### config.mk
export PLATFORM = ihp-sg13g2
export DESIGN_NAME = pong_match_controller
export DESIGN_NICKNAME = d
export VERILOG_FILES = /design/src/rtl/pong_pkg.sv /design/src/rtl/pong_debounce.sv /design/src/rtl/pong_match_controller.sv
export SDC_FILE = /design/constraint.sdc
export NUM_CORES = 1
export LEC_CHECK = 0
export BUFFER_PORTS_ARGS = -buffer_cell sg13g2_buf_1
export CORE_ASPECT_RATIO = 0.75
export CORE_MARGIN = 18
export CORE_UTILIZATION = 45
export CTS_CLUSTER_SIZE = 5
export DETAILED_ROUTE_END_ITERATION = 10
export GPL_TIMING_DRIVEN = 1
export SYNTH_ARGS = -nofsm -noshare
export SYNTH_HDL_FRONTEND = slang
export SYNTH_SLANG_ARGS = --single-unit
### constraint.sdc
create_clock -name clk_100MHz -period 2 [get_ports clk_100MHz]
set_input_delay 0.3 -clock clk_100MHz [delete_from_list [all_inputs] [get_ports clk_100MHz]]
set_output_delay 0.3 -clock clk_100MHz [all_outputs]
set_load 0.05 [all_outputs]
### src/rtl/pong_pkg.sv
// pong_pkg: shared encodings for the pong match sequencer.
//   state_e  : FSM state encoding exported on the top-level state port
//   winner_e : winner flag codes
//   SCORE_W  : width of each player's score
package pong_pkg;

  localparam int SCORE_W = 4;

  typedef enum logic [2:0] {
    ST_IDLE      = 3'd0,
    ST_SERVE     = 3'd1,
    ST_RALLY     = 3'd2,
    ST_HOLDOFF   = 3'd3,
    ST_GAME_OVER = 3'd4
  } state_e;

  typedef enum logic [1:0] {
    WIN_NONE  = 2'b00,
    WIN_LEFT  = 2'b01,
    WIN_RIGHT = 2'b10
  } winner_e;

endpackage

### src/rtl/pong_debounce.sv
// pong_debounce: conditions one raw asynchronous input.
//   clk, reset_n : clock, synchronous active-low reset
//   sample_tick  : shared one-cycle sample strobe
//   raw_in       : raw asynchronous input
//   level        : debounced level (registered)
//   rise         : one-cycle strobe on the tick where the level goes 0->1
module pong_debounce #(
  parameter int DEBOUNCE_SAMPLES = 4
) (
  input  logic clk,
  input  logic reset_n,
  input  logic sample_tick,
  input  logic raw_in,
  output logic level,
  output logic rise
);

  localparam int CNT_W = (DEBOUNCE_SAMPLES < 2) ? 1 : $clog2(DEBOUNCE_SAMPLES + 1);

  logic             sync1_q, sync2_q;
  logic [CNT_W-1:0] cnt_q, cnt_d;
  logic             level_q, level_d;

  // Count consecutive ticks that disagree with the current level; any
  // agreeing tick restarts the run.
  always_comb begin
    cnt_d   = cnt_q;
    level_d = level_q;
    if (sample_tick) begin
      if (sync2_q != level_q) begin
        if (cnt_q == CNT_W'(DEBOUNCE_SAMPLES - 1)) begin
          level_d = sync2_q;
          cnt_d   = '0;
        end else begin
          cnt_d = cnt_q + CNT_W'(1);
        end
      end else begin
        cnt_d = '0;
      end
    end
  end

  always_ff @(posedge clk) begin
    if (!reset_n) begin
      sync1_q <= 1'b0;
      sync2_q <= 1'b0;
      cnt_q   <= '0;
      level_q <= 1'b0;
    end else begin
      sync1_q <= raw_in;
      sync2_q <= sync1_q;
      cnt_q   <= cnt_d;
      level_q <= level_d;
    end
  end

  assign level = level_q;
  // Strobe lands on the tick cycle itself so the FSM can act on the next edge.
  assign rise  = level_d & ~level_q;

endmodule

### src/rtl/pong_match_controller.sv
// pong_match_controller: pong match sequencer.
//   clk_100MHz, reset_n       : clock, synchronous active-low reset
//   start_btn, ir_left/right  : raw asynchronous inputs
//   score_left, score_right   : per-player binary scores
//   state                     : FSM state (pong_pkg::state_e)
//   serve_side                : 0 left serves, 1 right serves
//   winner                    : pong_pkg::winner_e
//   point_pulse               : one-cycle strobe per scored point
// All outputs come straight from flops.
module pong_match_controller
  import pong_pkg::*;
#(
  parameter int CLK_HZ           = 100_000_000,
  parameter int SAMPLE_HZ        = 1000,
  parameter int DEBOUNCE_SAMPLES = 4,
  parameter int HOLDOFF_TICKS    = 500,
  parameter int WIN_SCORE        = 7
) (
  input  logic               clk_100MHz,
  input  logic               reset_n,
  input  logic               start_btn,
  input  logic               ir_left,
  input  logic               ir_right,
  output logic [SCORE_W-1:0] score_left,
  output logic [SCORE_W-1:0] score_right,
  output logic [2:0]         state,
  output logic               serve_side,
  output logic [1:0]         winner,
  output logic               point_pulse
);

  localparam int DIV  = CLK_HZ / SAMPLE_HZ;
  localparam int PW   = $clog2(DIV);
  localparam int HW   = (HOLDOFF_TICKS < 2) ? 1 : $clog2(HOLDOFF_TICKS + 1);

  logic [PW-1:0] presc_q, presc_d;
  logic          sample_tick;

  assign sample_tick = (presc_q == PW'(DIV - 1));
  assign presc_d     = sample_tick ? '0 : presc_q + PW'(1);

  logic [2:0] lvl, rise;

  // 0: start, 1: ir_left, 2: ir_right
  pong_debounce #(.DEBOUNCE_SAMPLES(DEBOUNCE_SAMPLES)) u_deb [2:0] (
    .clk         (clk_100MHz),
    .reset_n     (reset_n),
    .sample_tick (sample_tick),
    .raw_in      ({ir_right, ir_left, start_btn}),
    .level       (lvl),
    .rise        (rise)
  );

  logic start_ev, goal_l_ev, goal_r_ev;
  assign start_ev  = rise[0];
  assign goal_l_ev = rise[1];
  assign goal_r_ev = rise[2];

  state_e             state_q, state_d;
  logic [SCORE_W-1:0] score_l_q, score_l_d, score_r_q, score_r_d;
  logic [SCORE_W-1:0] score_l_inc, score_r_inc;
  logic               serve_q, serve_d;
  winner_e            winner_q, winner_d;
  logic               pulse_q, pulse_d;
  logic [HW-1:0]      hold_q, hold_d;

  assign score_l_inc = score_l_q + SCORE_W'(1);
  assign score_r_inc = score_r_q + SCORE_W'(1);

  always_comb begin
    state_d   = state_q;
    score_l_d = score_l_q;
    score_r_d = score_r_q;
    serve_d   = serve_q;
    winner_d  = winner_q;
    pulse_d   = 1'b0;
    hold_d    = hold_q;
    case (state_q)
      ST_IDLE: begin
        score_l_d = '0;
        score_r_d = '0;
        winner_d  = WIN_NONE;
        if (start_ev) state_d = ST_SERVE;
      end
      ST_SERVE: begin
        if (start_ev) state_d = ST_RALLY;
      end
      ST_RALLY: begin
        hold_d = '0;
        if (goal_l_ev && goal_r_ev) begin
          // Simultaneous goals: let, replay the point.
          state_d = ST_HOLDOFF;
        end else if (goal_l_ev) begin
          score_r_d = score_r_inc;
          serve_d   = 1'b0;
          pulse_d   = 1'b1;
          if (score_r_inc == SCORE_W'(WIN_SCORE)) begin
            state_d  = ST_GAME_OVER;
            winner_d = WIN_RIGHT;
          end else begin
            state_d = ST_HOLDOFF;
          end
        end else if (goal_r_ev) begin
          score_l_d = score_l_inc;
          serve_d   = 1'b1;
          pulse_d   = 1'b1;
          if (score_l_inc == SCORE_W'(WIN_SCORE)) begin
            state_d  = ST_GAME_OVER;
            winner_d = WIN_LEFT;
          end else begin
            state_d = ST_HOLDOFF;
          end
        end
      end
      ST_HOLDOFF: begin
        if (sample_tick) begin
          if (hold_q == HW'(HOLDOFF_TICKS - 1)) begin
            hold_d  = '0;
            state_d = ST_SERVE;
          end else begin
            hold_d = hold_q + HW'(1);
          end
        end
      end
      ST_GAME_OVER: begin
        if (start_ev) begin
          state_d   = ST_IDLE;
          score_l_d = '0;
          score_r_d = '0;
          winner_d  = WIN_NONE;
        end
      end
      default: state_d = ST_IDLE;
    endcase
  end

  always_ff @(posedge clk_100MHz) begin
    if (!reset_n) begin
      presc_q   <= '0;
      state_q   <= ST_IDLE;
      score_l_q <= '0;
      score_r_q <= '0;
      serve_q   <= 1'b0;
      winner_q  <= WIN_NONE;
      pulse_q   <= 1'b0;
      hold_q    <= '0;
    end else begin
      presc_q   <= presc_d;
      state_q   <= state_d;
      score_l_q <= score_l_d;
      score_r_q <= score_r_d;
      serve_q   <= serve_d;
      winner_q  <= winner_d;
      pulse_q   <= pulse_d;
      hold_q    <= hold_d;
    end
  end

  assign score_left  = score_l_q;
  assign score_right = score_r_q;
  assign state       = state_q;
  assign serve_side  = serve_q;
  assign winner      = winner_q;
  assign point_pulse = pulse_q;

endmodule

* After elaboration in Yosys (flattened, before gate mapping)
Index checks and enable logic that the tools add are counted.
** Word-level totals
- Bits in registers :: 59
- Input port bits :: 5
- Output and inout bits :: 15
- Logic and storage cells :: 124
** Operators by class
- Add/sub/neg operators :: 7
- Equality and inequality tests :: 27
- Mux-type cells :: 48
- Bitwise gates (word level) :: 9
- Reduce and logical (&&, ||, !) cells :: 13
** Operators by type and width (number)
- 3-bit two-way mux :: 16
- 4-bit two-way mux :: 6
- 4-bit case mux with 3 select lines :: 2
- 9-bit two-way mux :: 2
- 2-bit inequality test (second input constant) :: 9
- 9-bit case mux with 2 select lines :: 1
- 17-bit by 1-bit adder with 17-bit output (second input constant) :: 1
- 17-bit equality test (second input constant) :: 1
- 3-bit by 2-bit equality test with 1-bit output (second input constant) :: 5
- 3-bit case mux with 5 select lines :: 1
- 1-bit two-way mux :: 13
- 2-bit two-way mux :: 6
- 6-bit AND reduction :: 2
- 3-bit by 1-bit adder with 3-bit output (second input constant) :: 3
- 9-bit by 1-bit adder with 9-bit output (second input constant) :: 1
- 9-bit equality test (second input constant) :: 1
- 3-bit inequality test (second input constant) :: 3
- 4-bit by 1-bit adder with 4-bit output (second input constant) :: 2
- 4-bit by 3-bit equality test with 1-bit output (second input constant) :: 2
- 1-bit inverter :: 6
- 2-bit case mux with 3 select lines :: 1
- 5-bit AND reduction :: 1
- 4-bit inequality test (second input constant) :: 1
- 4-bit AND reduction :: 1
- other kinds (12) :: 17

* Longest topological paths before layout
Gate-level depths: netlist (run 1).
- Word-level depth :: 9
- Gate-level depth with buffers :: 8
- Mapped depth without buffers :: 6

* Hierarchy
A second synthesis (run 1) with hierarchy kept.
** Second synthesis, totals
- Cell total of the unflattened synthesis :: 359
- Area total of the unflattened synthesis :: 5804.3 sq um
** By module, submodules not included
- pong_match_controller :: times used 1, cells an instance 278, area an instance 4334.6 sq um, sequential area each 2008.5 sq um
- pong_debounce :: times used 3, cells an instance 27, area an instance 489.9 sq um, sequential area each 293.9 sq um

* Worst setup path before layout (run 1)
No wires, ideal clock.
- Kind :: register to register
- Start point :: reg presc_q[5]
- End point :: reg score_r_q[1], in the netlist score_right[1]
- Library setup time :: 0.122 ns
- Data arrival time :: 1.268 ns
- Data required time :: 1.878 ns
- Setup slack :: 0.610 ns
- Stages on the path, launching flop included :: 8
- Path buffers :: 1
- Clock period less this slack :: 1.390 ns
- Path through :: dfrbpq_1 nor4_2 nand3_1 nor4_1 a221oi_1 buf_2 nor3_1 mux2_1
** Between the ends
- Word-level cells in the longest chain between the ends :: 6
- Elaborated cells on any way between the ends :: 12
- Classes of those cells :: eq/ne (4); mux (3); bitwise (3); reduce/logical (2)
** RTL lines
- from (decl) :: line pong_match_controller.sv:36 : logic [PW-1:0] presc_q, presc_d;
- from (signal assigned) :: line pong_match_controller.sv:148 : presc_q <= presc_d;
- 17-bit equality test * :: line pong_match_controller.sv:39 : assign sample_tick = (presc_q == PW'(DIV - 1));
- 1-bit two-way mux :: line pong_debounce.sv:29 : if (sample_tick) begin
- 1-bit AND :: line pong_debounce.sv:59 : assign rise = level_d & ~level_q;
- 1-bit logical AND :: line pong_match_controller.sv:90 : if (goal_l_ev && goal_r_ev) begin
- 2-bit inequality test (no source line)
- 4-bit AND reduction (no source line) *
- to (signal assigned) :: line pong_match_controller.sv:151 : score_r_q <= score_r_d;
- to (decl) :: line pong_match_controller.sv:60 : logic [SCORE_W-1:0] score_l_q, score_l_d, score_r_q, score_r_d;
Mark *: on every way between the ends. The rest lies on a longest branch, timed or not.
A chain may end at the register's enable or synchronous reset.

* Final worst setup path (run 1)
- Start point :: reg presc_q[10]
- End point :: reg winner_q[1], in the netlist winner[1]
** Between the ends
- Word-level cells in the longest chain between the ends :: 6
- Elaborated cells on any way between the ends :: 17
- Classes of those cells :: eq/ne (6); mux (6); bitwise (3); reduce/logical (2)
** RTL lines
- 17-bit equality test * :: line pong_match_controller.sv:39
- 1-bit two-way mux :: line pong_debounce.sv:29
- 1-bit AND :: line pong_debounce.sv:59
- 2-bit two-way mux / 1-bit logical AND (equally long branches) :: line pong_match_controller.sv:93, pong_match_controller.sv:90
- 2-bit two-way mux / 2-bit inequality test (equally long branches)
- 2-bit case mux with 3 select lines / 6-bit AND reduction (equally long branches)
- to (signal assigned) :: line pong_match_controller.sv:153 : winner_q <= winner_d;
- to (decl) :: line pong_match_controller.sv:63 : winner_e winner_q, winner_d;
Mark *: on every way between the ends. The rest lies on a longest branch, timed or not. The select of a mux whose other input is x is not followed.

==> impl.org, run 1 <==
** Drt
- After detailed routing, the number of vias per cell comes to 5.72.
- Number of remaining DRC errors :: 0
- Count of TritonRoute iterations in the first routing pass :: 4
- The final route contains 2,529 vias.
- Post-route antenna net violation count :: 0
- Total detailed-routing wirelength :: 9170 um
- Dividing the detail-routed wire length by the instance count gives 20.7 um.
- After the first detailed-routing iteration, the DRC count stood at 138.

** Run status
- The run finished, with violations left.
- Violated checks :: max-fanout violations

** Place
- Port Buffers :: 19
- Routability Congestion :: 0.459
- In this run, placement finished with an instance count of 420.
- Final HPWL from detailed placement :: 6810 um
- Before CTS, the worst setup slack after placement is 357 ps.

** Die
- In this run the standard cell core region covers 0.0121 sq mm.
- Vert. Die Dim :: 132 um
- The floorplan step defined a die boundary enclosing 0.0218 sq mm.
- In this run the core area contains 25 standard-cell rows.
- Number of tap cells added at floorplan :: 0
- Starting Density :: 0.461
- 20 I/O pins were placed.
- The die is 165 um wide.

** STA
- For the pin with the worst max-slew slack, the measured transition is 444 ps.
- Post-Route Skew :: 13.4 ps
- Setup repair after global routing left no endpoint under its margin.
- In the post-route analysis, the smallest setup slack over all paths is 320 ps.
- Static timing analysis puts the maximum clock frequency at 595 MHz.
- Setup TNS :: 0 ps
- Tcrit/Tclk final :: 0.840
- Hold Worst Slack :: 115 ps
- Crit path time final :: 1680 ps
- The total count of max-transition violations in the final report was 0.
- Hold violation count in the final report :: 0
- Final count of negative-setup-slack endpoints :: 0
- Headroom to the max-slew limit :: 0.823
- Pins over their fanout limit :: 1

** Setup path
- For the worst setup path, the data arrival time is 1900 ps.
- Max Fanout on Critical Path :: 7
- The worst setup path is of the reg2reg kind.
- Required time of the critical path :: 2220 ps
- Worst setup SP type :: register
- Endpoint type of the worst setup path :: register

** Synth
- Area share of the largest cell type after synthesis :: 0.518
- By count the netlist is led by 59 x sg13g2_dfrbpq_1, 40 x sg13g2_nor2_1, 34 x sg13g2_a21oi_1.
- Sorting the synthesized cells by area gives the leading types as sg13g2_dfrbpq_1 52%, sg13g2_a21oi_1 5.5%, sg13g2_nor2_1 5.2%, sg13g2_nor3_1 4.1%, sg13g2_nand2_1 3.4%.
- Multiplexer fraction of the synthesized cell area :: 0.0162
- Cells after Synth :: 343
- Yosys warning count :: 1
- Area of the mapped netlist :: 0.00558 sq mm
- After synthesis, the largest family of logic cells by area is simple AND/OR/NAND/NOR gates.
- Counting flops and latches in the post-synthesis netlist gives 59.
- The share of the Yosys chip area taken by registers is 0.518.
- Leading cell type by number of instances after synthesis :: sg13g2_dfrbpq_1
- Count of different cell masters after synthesis :: 28
- The biggest area contributor in the post-synthesis netlist is sg13g2_dfrbpq_1.
- Top_reg_cell synth :: sg13g2_dfrbpq_1
- Share of the synthesized area in compound gates (AO/OA/AOI/OAI) :: 0.108
- Of the total synthesized cell area, the portion taken by XOR and XNOR cells is 0.0572.
- Simple-gate share of the synthesized area :: 0.263
- In this run the mean area of a mapped cell was 16.3 sq um.

** Finish
- The sequential cells in the finished layout cover a total of 0.00289 sq mm.
- Fill cells in the final layout number 684.
- The net count of the finished layout is 444.
- The number of antenna diodes in the final layout is 0.
- Fraction of layout cells with a size suffix above 1 :: 0.0452
- Summing all multi-input logic gate instances after layout gives 0.00248 sq mm.
- Layout Area Growth over Synthesis :: 17.5%
- Once layout is complete, the cells apart from fillers number 442.

** Global route
- Number of global-route vias before repair :: 2,640
- Residual overflow from global routing :: 0
- For this run, the total global-route usage over all layers was measured as 0.0618.
- The number of antenna violations at the first check in global routing is 0.
- Maximum number of pins on one net before global-route repair :: 17
- Wire length of the first global-routing pass :: 15,100 um

** Clock network
- TritonCTS built the clock tree.
- Cell chosen for the clock root :: sg13g2_buf_4
- The later pin in the worst-skew pair is clocked with a latency of 340 ps.
- Buffers inserted during clock tree synthesis total 17.
- Clock transition at the registers of the reported paths :: 30 ps
- Gates resized during post-CTS repair numbered 0.
- Clock sinks :: 59
- H-tree depth reported by CTS :: 4
- After clock tree synthesis, the setup repair step added 0 buffers.
- Hold buffer count at cts :: 0
- The longest clock path from root to sink contains 2 buffers.

** Power
- Sequential share of power :: 0.618
- The share of total power dissipated in the clock network is 0.365.
- Logic pwr share :: 0.017
- Total power of the final layout :: 2.61 mW
- Switching part of the total :: 0.147
- Leakage power summed over all cells :: 372 nW
- The analysis attributes to net switching a power of 385 uW.
- Dividing total power by cell area gives a power density of 399 mW/mm^2.
- Cell internal power was estimated by the tool at 2.23 mW.
- VDD sags by at most 4.85 mV.

** Min path
- In this run the worst hold path is classified as in2reg.

** Flow run
- Across the run, the number of max-cap violations was 0.
metrics by stage:
stage / area (sq um) / utilization
floorplan: 6000 / -
global placement: 6140 / 0.507
detailed placement: 6140 / 0.507
CTS: 6560 / 0.541
global route: 6560 / 0.541
finish: 6560 / 0.541
final timing paths:
check / slack, ps / end / cells past startpoint / startpoint
max: 320 / winner[1] / 8 / presc_q[10]
min reg2reg: 260 / u_deb[2].sync2_q / 1 / u_deb[2].sync1_q
min: 110 / u_deb[2].sync1_q / 2 / ir_right
max reg2reg: 320 / winner[1] / 8 / presc_q[10]
worst max-delay path, cell delays in order, from the launching register on:
cell	delay [ps]
sg13g2_dfrbpq_1	200
sg13g2_and2_1	110
sg13g2_nand4_1	290
sg13g2_nor3_2	170
sg13g2_buf_1	210
sg13g2_buf_1	230
sg13g2_nand2_1	110
sg13g2_nor3_1	120
sg13g2_a21o_1	100
state kept, by name, summed over array words and instances, names as in the netlist:
register and flops:
presc_q 17, hold_q 9, u_deb.cnt_q 9, score_left 4
score_right 4, state 3, u_deb.level 3, u_deb.sync1_q 3
u_deb.sync2_q 3, winner 2, point_pulse 1, serve_side 1
metal layers:
| metal | up-vias | GRT usage | wire [um] |
|---|---|---|---|
| Metal4 | 0 | 0 | 136 |
| Metal3 | 33 | 0.107 | 4370 |
| Metal1 | 1370 | - | - |
| Metal5 | - | 0 | 0 |
| Metal2 | 1126 | 0.143 | 4660 |
power by group through the flow:
stage          Sequential (mW)  Clock (mW)  Combinational [mW]
2_1_floorplan             1.63           0              0.0300
3_3_place_gp              1.63           0              0.0427
3_5_place_dp              1.63           0              0.0429
4_1_cts                   1.62       0.978              0.0431
5_1_grt                   1.62        1.03              0.0520
6_report                  1.62       0.955              0.0446
area by class of cell:
class,instances,area share
Sequential cell,59,0.441
Timing Repair Buffer,33,0.0365
Clock inverter,5,0.00415
Multi-Input combinational cell,251,0.379
Inverter,18,0.0149
Tie cell,59,0.0653
Clock buffer,17,0.0598
cell families (layout without fill, tap and decap cells):
logic type,Yosys count,in the layout
multiplexers,5,5
other,1,59
AO/OA/AOI/OAI,62,62
AND/OR/NAND/NOR,162,162
XOR/XNOR,22,22
buffers and inverters,32,73
flip-flops,59,59
layout by cell type, fill, tap and decap left out, drive strengths merged:
master / n
dfrbpq: 59
nor3: 26
tiehi: 59
and4: 1
xor2: 11
nand3b: 7
nand3: 15
or4: 2
buf: 50
inv: 23
nor2: 40
o21ai: 20
nor2b: 2
nand4: 9
xnor2: 11
nand2b: 6
or3: 9
a221oi: 5
a21oi: 34
a21o: 3
mux2: 5
nor4: 6
nand2: 26
and2: 13
(Power assumes the default switching activity.)
==> run 2, diff against run 1 <==
- PLACE_DENSITY: default -> 0.66
- clock period: 2 -> 1.4 ns (I/O delays scaled with it)
==> impl.org, run 2 (synthesized netlist as in run 1, its figures left out) <==
** Finish
- Commonest non-fill, non-tap cell in the layout :: sg13g2_buf_1
- Compared with the post-synthesis result, the final layout area differs by 26.4%.
- Number of inserted diodes :: 0
- The top cell types in the final layout, fill and taps aside, are 63 x sg13g2_buf_1, 59 x sg13g2_tiehi, 56 x sg13g2_dfrbpq_1.
- After filler insertion, the fill cell instance count of the layout stands at 654.
- Fraction of layout cells with a size suffix above 1 :: 0.109
- Nets@finish :: 489
- The largest registers in the layout are presc_q: 17 flops, hold_q: 9 flops, u_deb.cnt_q: 9 flops.
- The register with the most flip-flops in the layout has 17 of them.
- Counting flops per register, the top entry is presc_q.

** Global route
- For this run, the total global-route usage over all layers was measured as 0.0629.
- Maximum number of pins on one net before global-route repair :: 17
- Antenna violations before repair :: 0
- Wire length of the first global-routing pass :: 15,600 um
- Residual overflow from global routing :: 0
- Number of global-route vias before repair :: 2,817

** Clock network
- Clock tree from TritonCTS :: done
- The H-tree generated during clock tree synthesis spans 4 levels.
- Cell chosen for the clock root :: sg13g2_buf_4
- Clock-pin slew was measured on the worst setup and hold paths at 30 ps.
- Clk buf depth :: 2
- The number of clock buffers added by TritonCTS is 17.
- Hold buffer count at cts :: 0
- Clock latency on the worst-skew pair :: 340 ps
- Clock sinks :: 59

** Run status
- The flow ran to the end, but the final reports show violations.
- Violated checks :: max-fanout violations, negative setup slack

** Setup path
- For flop-to-flop paths, the worst setup slack is -10 ps.
- Kind of critical path :: reg2reg
- R2R Path End :: hold_q[1]
- Data arrives at the worst endpoint at 1630 ps.
- In this design, the largest share of critical-path delay is due to simple AND/OR/NAND/NOR gates.
- Tracing the worst setup path back leads to its startpoint at presc_q[6].
- The worst setup path is captured at a register.
- The largest single stage delay on the critical path is 180 ps.
- Cells on worst reg2reg path :: 9
- Of all nets on the critical path, the largest fanout is 7.
- Sequence of cells on the critical path :: nor4_2 -> nand3_1 -> buf_2 -> nor3_2 -> buf_4 -> buf_1 -> a21oi_1 -> o21ai_1 -> a21oi_1
- The critical path contains buffers and inverters numbering 3 combined.
- Following the worst setup path forward leads to its endpoint at hold_q[1].
- Cell occurring most often along the worst timing path :: sg13g2_a21oi_1
- Required time of the critical path :: 1610 ps
- The slowest stage of the critical path is the sg13g2_dfrbpq_1 cell.
- Worst setup SP type :: register
- Logic depth of the worst path, buffers included :: 9
- In this run the critical register-to-register path is launched from presc_q[6].

** Flow run
- The tool flagged a number of max-cap violations equal to 0.

** Drt
- Number of vias per cell after detailed routing :: 5.53
- Count of TritonRoute iterations in the first routing pass :: 4
- Summed over all layers, the routed wires come to 9520 um.
- After detailed routing, the number of remaining DRC violations is 0.
- The detail route stage leaves a number of antenna-violating nets equal to 0.
- Average detailed-routed wire length per instance :: 19.5 um
- Via count of the routed design :: 2,695
- First-iteration detailed-routing DRC count :: 131

** STA
- Final count of negative-setup-slack endpoints :: 3
- Setup repair after global routing could not meet its margin everywhere.
- Adding up every negative setup slack in the final design gives -22.8 ps.
- The number of max-fanout violations in the final report was 1.
- The smallest clock period supported by the final layout is computed as 1410 ps.
- Tcrit/Tclk final :: 1.01
- Headroom to the max-slew limit :: 0.874
- Clock skew on the completed layout was measured at 7.64 ps.
- Max Slew Vio Count :: 0
- Hold violation count in the final report :: 0
- For the pin with the worst max-slew slack, the measured transition is 316 ps.
- Based on the critical path, the design can be clocked at up to 707 MHz.
- Hold Worst Slack :: 25.0 ps
- Once routing completed, OpenROAD measured the worst setup slack at -14.4 ps.

** Power
- VDD sags by at most 5.43 mV.
- P per Cell Area :: 529 mW/mm^2
- Total power of the final layout :: 3.73 mW
- Leakage power summed over all cells :: 345 nW

** Place
- Final HPWL from detailed placement :: 7110 um
- Routability Congestion :: 0.468
- Port Buffers :: 19

** Die
- IO Pins :: 20
- Across the placement rows, the number of tap cells is 0.
- In this run the horizontal extent of the chip is 165 um.
- Row cnt :: 25
- Standard cell core area :: 0.0121 sq mm
- Starting Density :: 0.461
- The die is 132 um tall.
- Total die area :: 0.0218 sq mm

** Min path
- The tightest min-delay check is of the in2reg type.
-- run 2: changes by cell type in the layout (fill, tap and decap cells not counted), sizes merged --
cell / previous run / this run
buf: 50 / 95
-- run 2: worst min path at each step --
stage,cells after the start,slack (ps),start,to
6_report,2,30,ir_right,u_deb[2].sync1_q
2_1_floorplan,2,250,u_deb[0].cnt_q[2],u_deb[0].cnt_q[2]
4_1_cts,2,10,ir_right,u_deb[2].sync1_q
3_5_place_dp,1,250,u_deb[1].sync1_q,u_deb[1].sync2_q
3_3_place_gp,1,250,u_deb[0].sync1_q,u_deb[0].sync2_q
5_1_grt,2,7,ir_left,u_deb[1].sync1_q
-- run 2: per-layer routing --
layer   wire [um]  track usage  vias up
Metal1          -            -     1459
Metal2       4930        0.146     1193
Metal3       4390        0.109       43
Metal4        193            0        0
Metal5          0            0        -
-- run 2: repair_timing --
| item | 4_1_cts | 5_1_grt |
|---|---|---|
| pin swaps | 2 | 19 |
| setup buffers | 1 | 7 |
| setup endpoints to repair | 23 | 33 |
| resized for setup | 3 | 28 |
-- run 2: where the power goes --
part	total, mW	switching (mW)	internal (mW)
Sequential	2.31	0.00615	2.30
Clock	1.35	0.483	0.870
Combinational	0.0726	0.0531	0.0195
Total	3.73	0.542	3.19
-- run 2: cell type report --
class,count,area [sq um],share of cell area
sequential,59,2900,0.410
timing repair buffer,78,624,0.0885
clock buffer,17,392,0.0555
tie,59,428,0.0607
multi-input combinational,251,2590,0.367
clock inverter,5,27.2,0.00386
inverter,18,98.0,0.0139
-- run 2: through the flow --
step                area, sq um   util  setup slack (ps)  cells
floorplan                  6000      -              10.4    401
global placement           6420  0.530             -88.8    457
detailed placement         6420  0.530             -83.7    457
CTS                        6870  0.567             0.999    480
global route               7060  0.583              -116    487
finish                     7060  0.583             -14.4    487
==> run 3, diff against run 2 <==
- HOLD_SLACK_MARGIN: default -> 0.06
- SYNTH_HIERARCHICAL: default -> 1
==> impl.org, run 3 <==
** Synth
- Averaged over all synthesized cells, the footprint is 16.2 sq um.
- Cell types with the highest counts after synthesis :: 59 x sg13g2_dfrbpq_1, 30 x sg13g2_nor2_1, 27 x sg13g2_a21oi_1
- Count of different cell masters after synthesis :: 31
- Yosys warning count :: 6
- In this run the cell area of the synthesized design comes to 0.00580 sq mm.
- Cells after Synth :: 359
- Counting flops and latches in the post-synthesis netlist gives 59.
- By area the synthesized netlist is led by sg13g2_dfrbpq_1 50%, sg13g2_a21oi_1 4.2%, sg13g2_nor2_1 3.8%, sg13g2_xor2_1 3.5%, sg13g2_nand2b_1 3.3%.
- Area share of the largest cell type after synthesis :: 0.498
- In the synthesized netlist the dominant register cell turns out to be sg13g2_dfrbpq_1.
- Library cell occupying the most area in the post-synthesis netlist :: sg13g2_dfrbpq_1
- sg13g2_dfrbpq_1 is the most common cell in the netlist.
- Portion of the post-synthesis area used by sequential elements :: 0.498

** STA
- The count of final hold-check violations was 0.
- Pins over their fanout limit :: 1
- Across all setup checks in the final design, the least slack found is -416 ps.
- Max Clock Freq :: 551 MHz
- Setup TNS :: -5240 ps
- Final count of negative-setup-slack endpoints :: 16
- The routed design could run at a clock period as short as 1820 ps.
- Headroom to the max-slew limit :: 0.856
- Post-Route Skew :: 3.57 ps
- The total count of max-transition violations in the final report came to 0.
- Tcrit/Tclk final :: 1.30
- Setup repair after global routing could not meet its margin everywhere.
- Transition time at the pin with the least slew margin :: 360 ps

** Global route
- After global routing the overflow that remains totals 0.
- The first global-routing pass estimated 17,900 um of wire.
- The number of global-route vias before repair came to 3,135.
- Global-route usage over all layers :: 0.0699
- Entering global routing, the biggest net connects 17 pins.
- Antenna violations before repair :: 0

** Die
- The initial utilization of the core area, before any placement, comes to 0.470.
- Standard cell core area :: 0.0123 sq mm
- IO Pins :: 20
- Vert. Die Dim :: 134 um
- The die covers 0.0225 sq mm.
- Tap insertion was completed with 0 tapcells.
- The die is 167 um wide.
- The floorplan has 25 rows.

** Finish
- Cell area after layout :: 0.00772 sq mm
- The number of antenna diodes in the final layout is 0.
- Leaving out fill and tap cells, the most frequent cell in the layout is sg13g2_buf_1.
- Relative to the synthesized area, the layout overhead comes to 33.0%.
- The largest registers in the layout are presc_q: 17 flops, hold_q: 9 flops, u_deb/cnt_q: 9 flops.
- The register with the most flip-flops in the final layout is presc_q.
- The register with the most flip-flops in the layout has 17 of them.
- Nets@finish :: 556
- Most frequent cells in the layout :: 99 x sg13g2_buf_1, 59 x sg13g2_tiehi, 58 x sg13g2_dfrbpq_1
- Fraction of layout cells with a size suffix above 1 :: 0.126

** Setup path
- Required time of the critical path :: 1600 ps
- The setup path with the least slack is of type reg2reg.
- Together, buffers and inverters on the worst path number 3.
- Worst setup SP type :: register
- Of all nets on the critical path, the largest fanout is 5.
- The kind of cell with the highest combined delay along the critical path is simple AND/OR/NAND/NOR gates.
- STA classifies the critical path endpoint as a register.
- Walking the worst path, the cells encountered are nor2_1 -> nand4_1 -> or3_1 -> inv_4 -> nand2_2 -> nor4_2 -> buf_1 -> nand2b_2 -> a221oi_1 -> buf_2 -> nand4_1 -> xor2_1 -> nor2_1.
- Data on the critical path arrives at its endpoint at 2020 ps.
- In this design, the stage delay of the slowest critical-path cell is 210 ps.
- Slowest CP cell :: sg13g2_or3_1

** Clock network
- CTS buffer count :: 17
- Clk buf depth :: 2
- Clock sinks :: 59
- Clock-pin slew was measured on the worst setup and hold paths at 30 ps.
- CTS placed an instance of sg13g2_buf_4 at the clock tree root.
- Clock tree from TritonCTS :: done
- H-tree depth reported by CTS :: 4
- Clock latency on the worst-skew pair :: 330 ps

** Place
- At the end of routability-driven placement, the weighted congestion stood at 0.480.
- Summing all placed instances gives a cell area of 0.00688 sq mm.
- Final HPWL from detailed placement :: 8040 um
- Port Buffers :: 19

** Drt
- After detailed routing, the number of vias per cell comes to 5.38.
- The first routing iteration left 114 violations.
- Average detailed-routed wire length per instance :: 20.0 um
- Post-route antenna net violation count :: 0
- Count of TritonRoute iterations in the first routing pass :: 4
- After detailed routing, the number of remaining DRC violations is 0.
- Via count of the routed design :: 2,980
- Total detailed-routing wirelength :: 11,100 um

** Power
- Peak supply drop :: 5.40 mV
- P per Cell Area :: 484 mW/mm^2
- Total power of the final layout :: 3.74 mW
- Summed over all cells, the static leakage comes to 324 nW.

** Flow run
- Max-cap check violation count :: 0

** Run status
- The flow ran to the end, but the final reports show violations.
- Violated checks :: max-fanout violations, negative setup slack

** Min path
- The worst hold path belongs to the class in2reg.
[run 3: cell count changes in the layout (fill, tap and decap cells not counted), moves of 6 or more]
cell,before,now
sg13g2_nor3_1,20,6
sg13g2_nand3b_1,7,1
sg13g2_a21oi_1,31,25
sg13g2_buf_1,63,99
sg13g2_nor4_1,1,9
sg13g2_buf_2,11,22
sg13g2_nor2_1,38,29
sg13g2_and2_1,13,19
sg13g2_or2_1,0,6
sg13g2_nand2b_1,5,18
[run 3: metrics by stage]
step                instances  setup WS (ps)  hold slack, ps  utilization
finish                    554           -416             129        0.626
global route              554           -565             129        0.626
CTS                       562           -369             135        0.621
detailed placement        500           -489             254        0.557
global placement          500           -422             251        0.557
floorplan                 414           -552             249            -
[run 3: worst paths after layout]
check	startpoint	end	slack (ps)	depth (start not counted)
worst min-delay path	reset_n	u_deb[2]/sync2_q	130	2
worst max register to register	presc_q[11]	score_left[3]	-420	13
worst max-delay path	presc_q[11]	score_left[3]	-420	13
worst min register to register	u_deb[1]/sync1_q	u_deb[1]/sync2_q	260	1
[run 3: per-layer routing]
metal / global-route usage / wire length (um) / vias to the layer above / share of wire
Metal5: 0 / 19 / - / 0.0017
Metal4: 0.00105 / 214 / 6 / 0.019
Metal3: 0.120 / 5230 / 55 / 0.47
Metal2: 0.164 / 5600 / 1296 / 0.51
Metal1: - / - / 1623 / -
[run 3: cells by family after synthesis]
group                  Yosys count  synth area share
AO/OA/AOI/OAI                   60             0.104
XOR/XNOR                        22            0.0550
other                            4           0.00500
multiplexers                     3           0.00938
buffers and inverters           29            0.0363
AND/OR/NAND/NOR                182             0.293
flip-flops                      59             0.498
[run 3: area by class of cell]
class	count	area [sq um]
multi-input cells	267	2820
tie cells	59	428
clock buffers	17	392
repair buffers	128	1050
inverters	19	109
clock inverters	5	27.2
flip-flops and latches	59	2890
fillers	656	4620
[run 3: where the power goes]
part	internal (mW)	switching [mW]	total, mW
Sequential	2.30	0.00442	2.30
Clock	0.870	0.491	1.36
Combinational	0.0249	0.0524	0.0773
Total	3.19	0.548	3.74
[run 3: timing repair]
action | CTS | global route
endpoints found under the setup margin | 15 | 40
setup buffers | 38 | 10
resized for setup | 9 | 22
hold endpoints to repair | 3 | 0
hold buffers | 3 | 0
pin swaps | 16 | 25
